`src/rtl/event_serializer_if.sv`:
```
// Event FIFO read side and RPi output FIFO write side of event_serializer.
// master = serializer (pops events, pushes words); slave = the two FIFOs.
interface event_serializer_if #(
    parameter int unsigned EV_W  = 256,
    parameter int unsigned OUT_W = 16
);
    logic             ev_empty;
    logic             ev_rd_en;
    logic [EV_W-1:0]  ev_data;
    logic             out_full;
    logic             out_wr_en;
    logic [OUT_W-1:0] out_data;

    modport master (
        input  ev_empty, ev_data, out_full,
        output ev_rd_en, out_wr_en, out_data
    );

    modport slave (
        output ev_empty, ev_data, out_full,
        input  ev_rd_en, out_wr_en, out_data
    );
endinterface

```
`src/rtl/event_serializer.sv`:
```
// Pops 32-tube drift-time records and writes a header plus tagged per-tube words to the RPi FIFO.
// Optional macro ZERO_SUPPRESS_EN: tubes reading NO_HIT are skipped (cycle still spent, no write).
module event_serializer #(
    parameter int unsigned       NUM_TUBES = 32,
    parameter int unsigned       TIME_W    = 8,
    parameter logic [TIME_W-1:0] NO_HIT    = 8'hFF
) (
    input  logic               clk100,
    input  logic               rst_n,
    event_serializer_if.master bus,
    output logic               busy,
    output logic [7:0]         evt_seq
);

    localparam int unsigned   IDX_W    = $clog2(NUM_TUBES);
    localparam int unsigned   REC_W    = NUM_TUBES * TIME_W;
    localparam logic [IDX_W-1:0] LAST_IDX = IDX_W'(NUM_TUBES - 1);

    typedef enum logic [2:0] {StIdle, StFetch, StLoad, StHdr, StEmit} state_e;

    state_e             r_state, w_state_d;
    logic [IDX_W-1:0]   r_idx, w_idx_d;
    logic [7:0]         r_seq, w_seq_d;
    logic [REC_W-1:0]   r_shadow, w_shadow_d;
    logic [6:0]         r_hit_cnt, w_hit_cnt_d;
    logic [6:0]         w_hit_cnt;
    logic [TIME_W-1:0]  w_time;
    logic               w_emit_en;
    logic               w_pending;
    logic               w_rd_en;
    logic [15:0]        w_word;

    // Tube 0 lives in the MSBs of the record.
    assign w_time = r_shadow[(NUM_TUBES - 1 - 32'(r_idx)) * TIME_W +: TIME_W];

`ifdef ZERO_SUPPRESS_EN
    assign w_emit_en = (w_time != NO_HIT);
`else
    assign w_emit_en = 1'b1;
`endif

    always_comb begin
        w_hit_cnt = '0;
        for (int k = 0; k < NUM_TUBES; k++) begin
            if (bus.ev_data[k*TIME_W +: TIME_W] != NO_HIT) begin
                w_hit_cnt = w_hit_cnt + 7'd1;
            end
        end
    end

    always_comb begin
        w_state_d   = r_state;
        w_idx_d     = r_idx;
        w_seq_d     = r_seq;
        w_shadow_d  = r_shadow;
        w_hit_cnt_d = r_hit_cnt;
        w_rd_en     = 1'b0;
        w_pending   = 1'b0;
        w_word      = '0;
        unique case (r_state)
            StIdle: begin
                if (!bus.ev_empty) begin
                    w_state_d = StFetch;
                end
            end
            StFetch: begin
                w_rd_en   = 1'b1;
                w_state_d = StLoad;
            end
            StLoad: begin
                w_shadow_d  = bus.ev_data;
                w_hit_cnt_d = w_hit_cnt;
                w_state_d   = StHdr;
            end
            StHdr: begin
                w_pending = 1'b1;
                w_word    = {1'b1, r_hit_cnt, r_seq};
                if (!bus.out_full) begin
                    w_idx_d   = '0;
                    w_state_d = StEmit;
                end
            end
            StEmit: begin
                w_pending = w_emit_en;
                if (w_emit_en) begin
                    w_word = {1'b0, r_idx, 2'b00, w_time};
                end
                // Skipped tubes never wait on out_full.
                if (!w_emit_en || !bus.out_full) begin
                    w_idx_d = r_idx + 1'b1;
                    if (r_idx == LAST_IDX) begin
                        w_seq_d   = r_seq + 8'd1;
                        w_state_d = StIdle;
                    end
                end
            end
            default: w_state_d = StIdle;
        endcase
    end

    always_ff @(posedge clk100) begin
        if (!rst_n) begin
            r_state <= StIdle;
        end else begin
            r_state <= w_state_d;
        end
    end

    always_ff @(posedge clk100) begin
        if (!rst_n) begin
            r_idx     <= '0;
            r_seq     <= '0;
            r_shadow  <= '1;
            r_hit_cnt <= '0;
        end else begin
            r_idx     <= w_idx_d;
            r_seq     <= w_seq_d;
            r_shadow  <= w_shadow_d;
            r_hit_cnt <= w_hit_cnt_d;
        end
    end

    assign bus.ev_rd_en  = w_rd_en;
    assign bus.out_wr_en = w_pending && !bus.out_full;
    assign bus.out_data  = w_word;
    assign busy          = (r_state != StIdle);
    assign evt_seq       = r_seq;

endmodule

```
`src/flat_wrapper.sv`:
```
// flat-port wrapper written by rule: the top's interface ports become plain ports
module event_serializer_flat 
#(
    parameter int unsigned       NUM_TUBES = 32,
    parameter int unsigned       TIME_W    = 8,
    parameter logic [TIME_W-1:0] NO_HIT    = 8'hFF
)
  (clk100, rst_n, busy, evt_seq, bus_ev_empty, bus_ev_data, bus_out_full, bus_ev_rd_en, bus_out_wr_en, bus_out_data);
  event_serializer_if bus_i ();
  input  logic clk100;
  input  logic rst_n;
  output logic busy;
  output logic [7:0] evt_seq;
  input wire logic [$bits(bus_i.ev_empty)-1:0] bus_ev_empty;
  input wire logic [$bits(bus_i.ev_data)-1:0] bus_ev_data;
  input wire logic [$bits(bus_i.out_full)-1:0] bus_out_full;
  output wire logic [$bits(bus_i.ev_rd_en)-1:0] bus_ev_rd_en;
  output wire logic [$bits(bus_i.out_wr_en)-1:0] bus_out_wr_en;
  output wire logic [$bits(bus_i.out_data)-1:0] bus_out_data;
  assign bus_i.ev_empty = bus_ev_empty;
  assign bus_i.ev_data = bus_ev_data;
  assign bus_i.out_full = bus_out_full;
  assign bus_ev_rd_en = bus_i.ev_rd_en;
  assign bus_out_wr_en = bus_i.out_wr_en;
  assign bus_out_data = bus_i.out_data;
  event_serializer #(.NUM_TUBES(NUM_TUBES), .TIME_W(TIME_W), .NO_HIT(NO_HIT)) u_core (.clk100(clk100), .rst_n(rst_n), .bus(bus_i), .busy(busy), .evt_seq(evt_seq));
endmodule
```
`config.mk`:
```
export PLATFORM = ihp-sg13g2
export DESIGN_NAME = event_serializer_flat
export DESIGN_NICKNAME = d
export VERILOG_FILES = /design/src/rtl/event_serializer_if.sv /design/src/rtl/event_serializer.sv /design/src/flat_wrapper.sv
export SDC_FILE = /design/constraint.sdc
export NUM_CORES = 1
export LEC_CHECK = 0
export BUFFER_PORTS_ARGS = -buffer_cell sg13g2_buf_4
export CAP_MARGIN = 20
export CORE_MARGIN = 22
export CORE_UTILIZATION = 62
export CTS_CLUSTER_SIZE = 7
export DETAILED_ROUTE_END_ITERATION = 10
export PLACE_DENSITY = 0.92
export REMOVE_ABC_BUFFERS = 1
export SETUP_SLACK_MARGIN = 0.15
export SYNTH_ARGS = -nofsm -noshare
export SYNTH_HDL_FRONTEND = slang
export SYNTH_SLANG_ARGS = --single-unit
```
`constraint.sdc`:
```
create_clock -name clk100 -period 7.5 [get_ports clk100]
set_input_delay 0.375 -clock clk100 [delete_from_list [all_inputs] [get_ports clk100]]
set_output_delay 0.375 -clock clk100 [all_outputs]
set_load 0.01 [all_outputs]
```
### Word-level counts from Yosys, hierarchy flattened

Index checks and enable logic that the tools add are counted.

| operators by class | value |
|---|---|
| $add $sub $neg | 34 |
| multiply operators | 0 |
| divide/modulo/power cells | 0 |
| order comparisons | 0 |
| equal/unequal tests | 41 |
| shifts and indexed selects | 1 |
| mux-type cells | 43 |
| bitwise gates (word level) | 1 |
| reduce and logical (&&, ||, !) cells | 9 |

Operators with widths:

| cell | count |
|---|---|
| != test 8 bit, second input constant | 32 |
| variable part select 256 x 33 -> 8 bit | 1 |
| 2-to-1 mux 7 bit | 31 |
| adder 7 x 1 -> 7 bit, second input constant | 30 |
| one-hot mux 16 bit (2 select lines) | 1 |
| one-hot mux 3 bit (5 select lines) | 1 |
| 2-to-1 mux 3 bit | 4 |
| 2-to-1 mux 5 bit | 2 |
| one-hot mux 5 bit (2 select lines) | 1 |
| adder 8 x 1 -> 8 bit, second input constant | 1 |
| equality test 3 x 2 -> 1 bit, second input constant | 2 |
| != test 2 bit, second input constant | 3 |
| AND reduction 3 bit | 2 |
| subtractor 5 x 5 -> 6 bit, first input constant | 1 |
| adder 5 x 1 -> 5 bit, second input constant | 1 |
| equality test 5 bit, second input constant | 1 |
| AND reduction 4 bit | 1 |
| equality test 3 x 1 -> 1 bit, second input constant | 1 |
| equality test 3 bit, second input constant | 1 |
| logical NOT 3 bit | 1 |
| 2-to-1 mux 1 bit | 3 |
| nonzero test 3 bit | 1 |
| adder 1 x 1 -> 2 bit, second input constant | 1 |
| != test 2 x 1 -> 1 bit, second input constant | 1 |
| other kinds (5) | 5 |

| word-level totals | value |
|---|---|
| register bits after elaboration | 279 |
| bits in latches | 0 |
| memory bits (writable) | 0 |
| memory bits (read-only) | 0 |
| bits of input ports | 260 |
| logic and storage cells | 134 |
| memories | 0 |

### Depth between registers and ports, before layout

Gate-level depths: netlist of the first run.

| depth | value |
|---|---|
| word-level depth | 64 |
| mapped depth | 25 |
| mapped depth without buffers | 20 |

### Worst setup path before layout of the first run

Ideal clock, no wire load.

| path | value |
|---|---|
| path kind | input to register |
| from | in bus_ev_data[39] |
| to | reg u_core.r_hit_cnt[4] |
| setup time | 0.118 ns |
| data arrival time | 3.903 ns |
| required time | 7.382 ns |
| path slack | 3.479 ns |
| stages on the path | 24 |
| path buffers | 4 |
| cell sequence | nand4_1 nor2_1 buf_2 xnor2_1 buf_4 xor2_1 xnor2_1 buf_4 xnor2_1 mux2_1 nor4_1 xor2_1 xnor2_1 xor2_1 xnor2_1 mux2_2 buf_8 or4_2 a22oi_1 xnor2_1 and3_1 o21ai_1 or3_2 and4_1 |

| on the way | value |
|---|---|
| longest elaborated chain between the ends | 56 |

Ends and longest elaborated chain:

| what | line | text |
|---|---|---|
| from (decl) | flat_wrapper.sv:15 | `input wire logic [$bits(bus_i.ev_data)-1:0] bus_ev_data;` |
| != test 8 bit (*) | event_serializer.sv:45 | `if (bus.ev_data[k*TIME_W +: TIME_W] != NO_HIT) begin` |
| 2-to-1 mux 7 bit (*) | event_serializer.sv:45 |  |
| adder 7 x 1 -> 7 bit | event_serializer.sv:46 | `w_hit_cnt = w_hit_cnt + 7'd1;` |
| 2-to-1 mux 7 bit (*) | event_serializer.sv:45 |  |
| adder 7 x 1 -> 7 bit | event_serializer.sv:46 |  |
| 2-to-1 mux 7 bit (*) | event_serializer.sv:45 |  |
| adder 7 x 1 -> 7 bit | event_serializer.sv:46 |  |
| 2-to-1 mux 7 bit (*) | event_serializer.sv:45 |  |
| [... 40 more ...] | - |  |
| adder 7 x 1 -> 7 bit | event_serializer.sv:46 |  |
| 2-to-1 mux 7 bit (*) | event_serializer.sv:45 |  |
| adder 7 x 1 -> 7 bit | event_serializer.sv:46 |  |
| 2-to-1 mux 7 bit (*) | event_serializer.sv:45 |  |
| adder 7 x 1 -> 7 bit | event_serializer.sv:46 |  |
| 2-to-1 mux 7 bit (*) | event_serializer.sv:45 |  |
| adder 7 x 1 -> 7 bit | event_serializer.sv:46 |  |
| 2-to-1 mux 7 bit (*) | event_serializer.sv:45 |  |
| to (signal assigned) | event_serializer.sv:119 | `r_hit_cnt <= w_hit_cnt_d;` |
| to (decl) | event_serializer.sv:25 | `logic [6:0] r_hit_cnt, w_hit_cnt_d;` |

Every way passes the cells marked *; elsewhere a longest branch is shown, timed or not.
A chain may end at the register's enable or synchronous reset.

### Worst setup path in the final report of the first run

| path | value |
|---|---|
| from | in bus_ev_data[35] |
| to | reg u_core.r_hit_cnt[4] |

The elaborated chain is that of the path after synthesis.

==> results of run 1 <==
[stage by stage]
stage	cell area, um2	hold slack (ps)	util, %
2_1_floorplan	30900	272	-
3_3_place_gp	36300	285	75.3
3_5_place_dp	36300	289	75.3
4_1_cts	38300	210	79.5
5_1_grt	38300	200	79.5
6_report	38300	233	79.5
[critical path: stages]
cell	delay, ps
buf_4	70
nand4_1	210
nor2_1	330
xnor2_1	430
xor2_1	260
xnor2_1	350
xnor2_1	330
mux2_1	240
nor4_1	210
xor2_1	160
xnor2_1	260
xor2_1	300
xnor2_1	260
mux2_2	260
or4_2	220
a22oi_1	160
xnor2_1	220
and3_1	170
o21ai_1	80
or3_2	190
and4_1	90
[routing by layer]
layer   track usage (%)  wire length, um  up-vias
Metal2             37.8            41000     7495
Metal3             19.6            30100      833
Metal5                0               36        -
Metal1                -                -     7784
Metal4            0.876             5320        8
[worst max-delay path by stage]
stage | endpoint | cells after the start
after global placement | u_core.r_hit_cnt[4] | 21
after floorplan | u_core.r_hit_cnt[4] | 20
final | u_core.r_hit_cnt[4] | 21
after global routing | u_core.r_hit_cnt[4] | 21
after CTS | u_core.r_hit_cnt[4] | 21
after detailed placement | u_core.r_hit_cnt[4] | 21
[cell families after synthesis]
| kind of cell | share of synthesized area, % |
|---|---|
| other | 0.0241 |
| xor gates and xnor gates | 4.20 |
| DFF | 45.2 |
| buffers and inverters | 4.49 |
| and+or+nand+nor | 30.6 |
| muxes | 11.5 |
| AOI/OAI and AO/OA | 4.02 |
[layout make-up]
cell class,count,share of cell area (%)
tie,278,5.26
inverter,32,0.454
clock buffer,49,5.29
clock inverter,1,0.0189
multi-input combinational,1418,39.4
sequential,278,35.5
timing repair buffer,454,14.0
[cells in the final DEF (no fill, tap or decap), types with 18 or more instances in the layout]
master	count
tiehi	278
mux2_1	21
nand4_1	68
o21ai_1	27
buf_4	286
a21oi_1	35
mux4_1	80
nand3_1	270
buf_1	168
dfrbpq_1	278
buf_16	40
nor2_1	94
a22oi_1	27
nor3_1	18
xnor2_1	73
nand2_1	571
inv_1	32
[state kept, by name (all words and copies together), names as in the netlist]
| signal | cells |
|---|---|
| u_core.evt_seq | 8 |
| u_core.r_idx | 5 |
| u_core.r_state | 3 |
| u_core.r_shadow | 256 |
| u_core.r_hit_cnt | 6 |
[power groups by stage]
| stage | logic (mW) | registers (mW) | clock network, mW |
|---|---|---|---|
| after floorplan | 0.339 | 2.08 | 0 |
| after global placement | 0.424 | 2.09 | 0 |
| after detailed placement | 0.443 | 2.10 | 0 |
| after CTS | 0.451 | 2.09 | 1.31 |
| after global routing | 0.504 | 2.10 | 1.37 |
| final | 0.461 | 2.09 | 1.31 |
==> results.md, run 1 <==
* Hold Path Depth at 2
* Flop pwr share at a little over half
* Syn. warnings at 1
* Sw Pwr at about 0.76 mW
* Initial cell density of the core at 62.5%
* Routed WL at 76400 um
* Largest net degree at the start of global routing at 9
* DIE AREA at 0.0699 mm2
* First-pass GRT wire length at 114000 um
* WL/cell at 30.5 um
* Layout cell share with drive strength beyond 1 at 14.0%
* Final Cycle Share at between 60% and 70%
* Placed insts at 2460
* Post-Syn Instances at 1884
* Gp weighted congestion at 0.581
* Reg area at 0.0136 mm2
* Reg-to-reg startpoint: u_core.r_state[1]
* Commonest cells post-synth: 571 x nand2_1, 278 x dfrbpq_1, 270 x nand3_1
* Status: complete, no violations
* Syn_area_per_cell at 16.0 um2
* Most common cell in the netlist: nand2_1
* Fin Clk Skew at between 9 and 10 ps
* Pint at ~3.1 mW
* DR vias at 16100
* GRT Total Usage at 14.0%
* Vias in the first global route at 15600
* Max-slew violations at 0
* Setup ws final at between 2000 and 3000 ps
* Htree depth at 3
* CTS tree: done
* Ys flop type: dfrbpq_1
* Crit Path Category: input port to register
* Yosys top cell by area: dfrbpq_1
* # resized after CTS at 0
* Syn-to-layout area delta at 27.4%
* Multi-input logic area at ~0.015 mm2
* Worst Reg2Reg Path Length in Cells at 12
* Fill cell total of the finished layout at 1793
* Cts hold-fix bufs at 0
* Hold_sp: rst_n
* Tot Pwr at 3.86 mW
* Max IR drop VDD at 1920 uV
* Max-cap violations at 0
* Mapped cell area at 0.0301 mm2
* Slew HR at between 80% and 90%
* Lkg Pwr at ~930 nW
* Final ANT Viol Nets at 0
* Final routed DRC violation total at 0
* CP required at 7690 ps
* Crit path from: bus_ev_data[35]
* Logic pwr share at 11.9%
* Fmax at approximately 200 MHz
* Worst skew pair latency at 310 ps
* Register area share after synthesis at between 40% and 50%
* Grt total ovfl at 0
* Crit end category: register
* PortBufs at 286
* Drt initial violations at roughly 1300
* Worst Hold Class: input port to register
* HPWL after detailed placement at 62000 um
* Overall die height at 264 um
* Ranking of synthesized cells by area: dfrbpq_1 45%, nand2_1 14%, mux4_1 10%
* TritonCTS Buffers at 49
* CP Launch Type: input port
* WHS Endpoint: u_core.r_shadow[94]
* Unique masters post-synth at 39
* Pre-CTS setup slack at 2360 ps
* Core area at 0.0482 mm2
* CTS root buf: buf_8
* Antenna Cells at 0
* Setup violators final at 0
* Well Taps at 0
* Final Non-Filler Cells at 2510
* Maximum fanout along the worst path at 8
* Yosys reg bits at 278
* Min Tclk post-route at 4980 ps
* Final #Nets at 2771
* Clock Sinks at 278
* RSZ-0062 raised after global routing: no
* Post-DR vias/cell at 6.42
* IO Count at 287
* Clk pin slew, worst setup/hold paths at 20 ps
* Row count at between 50 and 60
* Postcts setup bufs at 0
* Pwr per Cell Area at 101 mW/mm2
* Initial antenna violation count at 0
* Top cell type's share of synthesized area at ~45%
* Critical Path AT at 5170 ps
* Max clock buf depth at 3
* Pins over their fanout limit at 0
* Worst-margin pin slew at 433 ps
* Final Hold Vio Count at 0
* Setup TNS at 0 ps
* Clock power frac at 34.0%
* Reg2reg end: u_core.r_shadow[95]
* Die width at 264 um
* Slack of the worst reg-to-reg path at 5120 ps
* Sw Ratio at between 10% and 20%
* Initial DRT Pass Iterations at 5
Note: power is estimated with default switching activity, not from simulation.
==> inputs of run 2 (changes only) <==
ABC_AREA = 1   (was unset)
CORE_UTILIZATION = 58   (was 62)
PLACE_DENSITY = 0.87   (was 0.92)
clock period = 4.9 ns   (was 7.5 ns; I/O delays follow)
==> run 2 against run 1 <==
The run now ends with negative setup slack unresolved. First-iteration DRC count down 3.8%. Final area increased by 3.3%. Clock skew about the same. Area after synthesis is 0.27% higher. Non-clock buffer count rose by 122. Critical path depth is 38 higher. Flip-flop and latch count unchanged. Global-route usage about the same. Clock power up 53%. Sequential power rose by 91%. Via count grew 12%. Largest cell class is now sequential cells.
==> results.md, run 2 <==
* Well Taps at 0 (unchanged)
* Wl on Metal2 at 40700 um (-0.51%)
* Worst-path cell with the longest stage delay: nand3_1
* Clk pin slew, worst setup/hold paths at 30 ps (about the same)
* PortBufs at 286 (unchanged)
* Metal3 wire length at 33600 um (+11%)
* Worst-margin pin slew at 681 ps (+248 ps)
* Antenna Cells at 0 (unchanged)
* Initial cell density of the core at 58.4% (-4.1 points)
* Core area at 0.0517 mm2 (+7.3%)
* Gp weighted congestion at 0.580 (-0.17%)
* CTS root buf: buf_8
* Placed cell area at 0.0366 mm2 (+0.80%)
* Mux cell area share after synthesis at 0% (-11 points)
* Grt total ovfl at 0 (unchanged)
* Ys flop type: dfrbpq_1
* Syn_area_per_cell at 13.6 um2 (-15%)
* WL/cell at 27.3 um (-10%)
* Fmax at 192 MHz
* Clock Sinks at 278 (unchanged)
* RSZ-0062 raised after global routing: yes
* Slack of the worst reg-to-reg path at 2600 ps (-2520 ps)
* Yosys reg bits at 278 (unchanged)
* Most common cell in the netlist: a21oi_1
* Register area share after synthesis at 45.1% (-0.12 points)
* Reg area at 0.0136 mm2 (unchanged)
* Initial antenna violation count at 0 (unchanged)
* Commonest cells post-synth: 358 x a21oi_1, 352 x inv_1, 347 x o21ai_1
* Simple-gate share of the synthesized area at 18.0% (-13 points)
* Fill cell total of the finished layout at 2233 (+25%)
* Vias in the first global route at 17500 (+12%)
* Max IR drop VDD at 6880 uV (+260%)
* Syn-to-layout area delta at 31.3%
* XOR/XNOR share of the synthesized area at 1.83% (-2.4 points)
* Setup TNS at -1270 ps (-1270 ps)
* Routed WL at 81400 um (+6.5%)
* Min Tclk post-route at 5220 ps
* Hold Worst Slack at 148 ps (-85.5 ps)
* Mapped cell area at 0.0302 mm2 (+0.27%)
* Syn. warnings at 1 (unchanged)
* Htree depth at 3 (unchanged)
* CP Launch Type: input port
* Reg2reg end: u_core.r_shadow[30]
* Lkg Pwr at 1050 nW (+13%)
* Max clock buf depth at 3 (unchanged)
* CP required at 5080 ps (-2610 ps)
* DIE AREA at 0.0740 mm2 (+6.0%)
* Max-cap violations at 0 (unchanged)
* Die width at 272 um (+2.9%)
* Post-Syn Instances at 2226 (+18%)
* Setup violators final at 6 (+6)
* Post-synthesis compound-gate area fraction at 24.7% (+21 points)
* IO Count at 287 (unchanged)
* Setup ws final at -316 ps (-2830 ps)
* DR vias at 18100 (+12%)
* Critical Path AT at 5400 ps (+230 ps)
* Tot Pwr at 7.97 mW (+110%)
* Layout cell share with drive strength beyond 1 at 15.0% (+0.99 points)
* Initial DRT Pass Iterations at 5 (unchanged)
* Crit end category: register
* Largest family of logic cells by synthesized area: compound AO/OA/AOI/OAI gates
* Cts hold-fix bufs at 0 (unchanged)
* CTS tree: done
* Unique masters post-synth at 34 (-13%)
* Yosys top cell by area: dfrbpq_1
* Most common cell after layout, fill and taps aside: a21oi_1
* Top cell type's share of synthesized area at 45.1% (-0.12 points)
* Hold Path Depth at 3 (+1)
* Failing checks: negative setup slack
* TritonCTS Buffers at 49 (unchanged)
* GRT Total Usage at 14.0% (about the same)
* Pins over their fanout limit at 0 (unchanged)
* HPWL after detailed placement at 64400 um (+3.8%)
* Worst Hold Class: input port to register
* Overall die height at 272 um (+2.9%)
* Hold_sp: bus_ev_data[179]
* Worst skew pair latency at 310 ps (about the same)
* Max-slew violations at 0 (unchanged)
* Final Cycle Share at 106%
* Final routed DRC violation total at 0 (unchanged)
* Multi-input logic area at 0.0136 mm2 (-10%)
* Pwr per Cell Area at 201 mW/mm2 (+100%)
* Post-DR vias/cell at 6.09 (-5.2%)
* Worst Reg2Reg Path Length in Cells at 12 (unchanged)
* Fin Clk Skew at 10.2 ps (+0.440 ps)
* Final Hold Vio Count at 0 (unchanged)
* Row count at 60 (+3.4%)
* Most frequent cells in the layout: 355 x a21oi_1, 352 x inv_1, 347 x o21ai_1, 282 x buf_1, 279 x buf_4
* Reg-to-reg startpoint: u_core.r_state[0]
* Max reg flops at 256 (unchanged)
* Ranking of synthesized cells by area: dfrbpq_1 45%, a21oi_1 11%, o21ai_1 10%
* Final Cell Area at 0.0396 mm2 (+3.3%)
* Max stage delay on crit path at 200 ps (-230 ps)
* Final ANT Viol Nets at 0 (unchanged)
* Core Util, Final at 76.6% (-2.9 points)
* Final #Nets at 3238 (+17%)
* Status: finished with violations
* Slew HR at 72.8% (-9.9 points)
* WL Metal4 at 6870 um (+29%)
* WHS Endpoint: u_core.r_shadow[179]
* Largest reg by FF count: u_core.r_shadow
* Drt initial violations at 1263 (-3.8%)
* Largest net degree at the start of global routing at 9 (unchanged)
* First-pass GRT wire length at 122000 um (+7.0%)
* Crit Path Category: input port to register
* Maximum fanout along the worst path at 5 (-3)
-- run 2: changes by cell type after synthesis, moves of 20 or more --
cell	delta
nor2_1	-38
a21oi_1	+323
nand2_1	-399
nor4_1	+20
inv_1	+320
nand2_2	+50
nand4_1	-21
o21ai_1	+320
mux2_1	-21
xnor2_1	-43
nand3_1	-82
mux4_1	-80
a21o_1	+27
-- run 2: critical path: cells and delay by family --
family / cells / cell delay (ps)
XOR/XNOR: 2 / 250
buffers and inverters: 8 / 770
AND/OR/NAND/NOR: 48 / 4090
AO/OA/AOI/OAI: 1 / 60
-- run 2: final cells by class --
cell class	count	share of cell area, %
sequential	278	34.4
multi-input combinational	1439	34.2
timing repair buffer	576	16.2
clock buffer	49	5.12
tie	278	5.09
inverter	356	4.91
clock inverter	1	0.0183
-- run 2: worst max path at each step --
stage / startpoint / endpoint / slack (ps) / cells past startpoint
finish: bus_ev_data[6] / u_core.r_hit_cnt[4] / -320 / 59
global route: bus_ev_data[6] / u_core.r_hit_cnt[4] / -600 / 57
CTS: bus_ev_data[12] / u_core.r_hit_cnt[4] / 150 / 54
detailed placement: bus_ev_data[17] / u_core.r_hit_cnt[4] / -420 / 50
global placement: bus_ev_data[17] / u_core.r_hit_cnt[4] / 10 / 48
floorplan: u_core.r_state[0] / u_core.r_shadow[104] / -9620 / 6
-- run 2: layer usage --
layer / track usage (%) / share of wire, % / vias to the layer above
Metal5: 0 / 0.25 / -
Metal4: 1.45 / 8.4 / 25
Metal3: 20.8 / 41 / 947
Metal2: 35.6 / 50 / 8198
Metal1: - / - / 8950
-- run 2: power breakdown --
part	total, mW	switching [mW]	internal (mW)
combinational	1.97	1.22	0.745
sequential	4.00	0.207	3.79
clock	2.01	0.692	1.32
total	7.97	2.12	5.85
-- run 2: cell families (layout without fill, tap and decap cells) --
family / after synthesis / after routing
XOR/XNOR: 38 / 38
flip-flops: 278 / 278
AND/OR/NAND/NOR: 611 / 611
other: 1 / 278
AO/OA/AOI/OAI: 790 / 790
buffers and inverters: 508 / 982
-- run 2: per-stage QoR --
stage	worst slack, ps	instances
after floorplan	-9620	2351
after global placement	11.7	2833
after detailed placement	-417	2833
after CTS	145	2937
after global routing	-601	2977
final	-316	2977
-- run 2: repair_timing --
item / CTS / global route
pin swaps: 67 / 53
setup buffers: 54 / 40
resized for setup: 38 / 8
setup endpoints to repair: 4 / 6
==> inputs of run 3 (changes only) <==
--- a/config.mk
+++ b/config.mk
@@ -17,2 +17,3 @@
 export SETUP_SLACK_MARGIN = 0.15
+export SKIP_LAST_GASP = 1
 export SYNTH_ARGS = -nofsm -noshare
==> constraint.sdc (replaced) <==
create_clock -name clk100 -period 4.9 [get_ports clk100]
set_input_delay 0.98 -clock clk100 [delete_from_list [all_inputs] [get_ports clk100]]
set_output_delay 0.98 -clock clk100 [all_outputs]
set_load 0.01 [all_outputs]
==> run 3 against run 2 <==
Flip-flop and latch count unchanged. Die area unchanged. Critical path type unchanged. Setup slack got worse by 620 ps. The run still ends with negative setup slack unresolved. Combinational power increased by 5%. Clock skew decreased by 0.86 ps. Clock power about the same. Largest power group unchanged. Final area increased by 3.5%. Core utilization increased by 2.7 points. Global-route usage increased by 0.11 points. Clock-buffer cell count unchanged. First-iteration DRC count increased by 4.0%. Total power increased by 1.2%.
==> results.md, run 3 (synthesis results as in run 2) <==
* Wl on Metal2 at 40700 um (-0.23%)
* CP delay by family, top: simple AND/OR/NAND/NOR gates
* Setup ws final at -941 ps (-625 ps)
* Core area at 0.0517 mm2 (unchanged)
* Final Cycle Share at 119% (+13 points)
* Overall die height at 272 um (unchanged)
* Largest reg by FF count: u_core.r_shadow
* Worst skew pair latency at 310 ps (about the same)
* Crit Path Category: input port to register
* CP required at 5080 ps (about the same)
* Pwr per Cell Area at 197 mW/mm2 (-2.2%)
* Sw Pwr at 2.16 mW (+2.0%)
* Max stage delay on crit path at 190 ps (about the same)
* TritonCTS Buffers at 49 (unchanged)
* Tot Pwr at 8.07 mW (+1.2%)
* Crit end category: register
* Clock Sinks at 278 (unchanged)
* DIE AREA at 0.0740 mm2 (unchanged)
* Min Tclk post-route at 5840 ps (+625 ps)
* WL Metal4 at 7000 um (+1.9%)
* Gp weighted congestion at 0.577 (-0.40%)
* Antenna Cells at 0 (unchanged)
* CP Launch Type: input port
* PortBufs at 286 (unchanged)
* Most frequent cells in the layout: 437 x buf_1, 351 x inv_1, 351 x a21oi_1, 347 x o21ai_1
* HPWL after detailed placement at 65700 um (+2.0%)
* Placed insts at 3025 (+6.8%)
* Pins over their fanout limit at 0 (unchanged)
* Pre-CTS setup slack at -1060 ps (-639 ps)
* Max-slew violations at 0 (unchanged)
* Core Util, Final at 79.3% (+2.7 points)
* Reg-to-reg startpoint: u_core.r_idx[1]
* Final routed DRC violation total at 0 (unchanged)
* GRT Total Usage at 14.1% (+0.11 points)
* Max IR drop VDD at 5430 uV (-21%)
* CTS tree: done
* Worst-margin pin slew at 639 ps (-42.1 ps)
* Initial DRT Pass Iterations at 5 (unchanged)
* First-pass GRT wire length at 123000 um (+0.90%)
* Syn-to-layout area delta at 35.8%
* Max-cap violations at 0 (unchanged)
* Row count at 60 (unchanged)
* Sw Ratio at 26.8% (+0.21 points)
* Routed WL at 82000 um (+0.71%)
* Clock power frac at 24.9% (-0.3 points)
* Grt total ovfl at 0 (unchanged)
* Fill cell total of the finished layout at 2052 (-8.1%)
* Pint at 5.91 mW (+0.89%)
* Lkg Pwr at 1000 nW (-4.9%)
* Max reg flops at 256 (unchanged)
* Most common cell after layout, fill and taps aside: buf_1
* Status: finished with violations
* Metal3 wire length at 34300 um (+2.1%)
* Buf/Inv on CP at 9 (+1)
* Cell mode on critical path: nand3_1
* Fin Clk Skew at 9.29 ps (-0.859 ps)
* Setup TNS at -4650 ps (-3380 ps)
* Initial antenna violation count at 0 (unchanged)
* Setup violators final at 6 (unchanged)
* IO Count at 287 (unchanged)
* Final Non-Filler Cells at 3141 (+5.5%)
* WL/cell at 26.1 um (-4.5%)
* Crit path from: bus_ev_data[3]
* DR vias at 18700 (+3.3%)
* Hold_sp: u_core.r_shadow[94]
* Slew HR at 74.5% (+1.7 points)
* Worst Hold Class: register to register
* Clk pin slew, worst setup/hold paths at 30 ps (about the same)
* Post-DR vias/cell at 5.96 (-2.1%)
* Vias in the first global route at 17900 (+2.4%)
* RSZ-0062 raised after global routing: yes
* CTS root buf: buf_8
* Drt initial violations at 1314 (+4.0%)
* Largest net degree at the start of global routing at 9 (unchanged)
* Final #Nets at 3402 (+5.1%)
* Well Taps at 0 (unchanged)
* Final ANT Viol Nets at 0 (unchanged)
* Flop pwr share at 49.5% (-0.6 points)
* Die width at 272 um (unchanged)
* Htree depth at 3 (unchanged)
* Max clock buf depth at 3 (unchanged)
* Failing checks: negative setup slack
* Fmax at 171 MHz (-11%)
* Final Hold Vio Count at 0 (unchanged)
* Layout cell share with drive strength beyond 1 at 15.2% (+0.20 points)
* Logic pwr share at 25.6% (+0.9 points)
* Worst-path cell with the longest stage delay: xor2_1
* Critical Path AT at 6030 ps (+630 ps)
* Maximum fanout along the worst path at 4 (-1)
* Initial cell density of the core at 58.4% (unchanged)
## run 3: cell types whose count changed in the layout (fill, tap and decap cells not counted), sizes merged
cell,previous run,this run
buf,625,789
## run 3: worst min-delay path: stages, from the launching register on
cell and delay [ps]:
dfrbpq_1 170, inv_1 30, o21ai_1 50
## run 3: path summary, 6_finish.rpt
check / cells after the start / slack, ps / endpoint
setup / recovery: 56 / -940 / u_core.r_hit_cnt[4]
hold / removal: 2 / 300 / u_core.r_shadow[94]
setup reg to reg: 16 / 2270 / u_core.evt_seq[7]
hold reg to reg: 2 / 300 / u_core.r_shadow[94]
## run 3: power by group through the flow
stage,clock [mW],sequential [mW],combinational [mW]
after floorplan,0,3.82,1.38
after global placement,0,3.98,1.82
after global routing,2.08,4.03,2.27
after CTS,2.00,3.99,1.97
after detailed placement,0,4.01,1.91
final,2.01,4.00,2.07
## run 3: area by class of cell
type | count | area (um2) | area share (%)
Clock inverter | 1 | 7.26 | 0.0177
Multi-Input combinational cell | 1439 | 13600 | 33.3
Tie cell | 278 | 2020 | 4.92
Timing Repair Buffer | 740 | 7740 | 18.9
Clock buffer | 49 | 2030 | 4.94
Sequential cell | 278 | 13600 | 33.2
Inverter | 356 | 1950 | 4.75
## run 3: per-layer routing
metal / global-route usage [%] / part of all wire, % / up-vias
Metal2: 35.5 / 50 / 8439
Metal3: 21.1 / 42 / 982
Metal4: 1.69 / 8.5 / 10
Metal1: - / - / 9291
Metal5: 0 / 0.045 / -
## run 3: repair_timing
item                       4_1_cts  5_1_grt
resized for setup               51       28
setup endpoints to repair        6        6
pin swaps                       68       73
setup buffers                   41       25
hold buffers                     0        0
## run 3: metrics by stage
step / instance area, um2 / hold slack, ps
floorplan: 31000 / 278
global placement: 38000 / 288
detailed placement: 38000 / 291
CTS: 40600 / 300
global route: 41000 / 312
finish: 41000 / 298
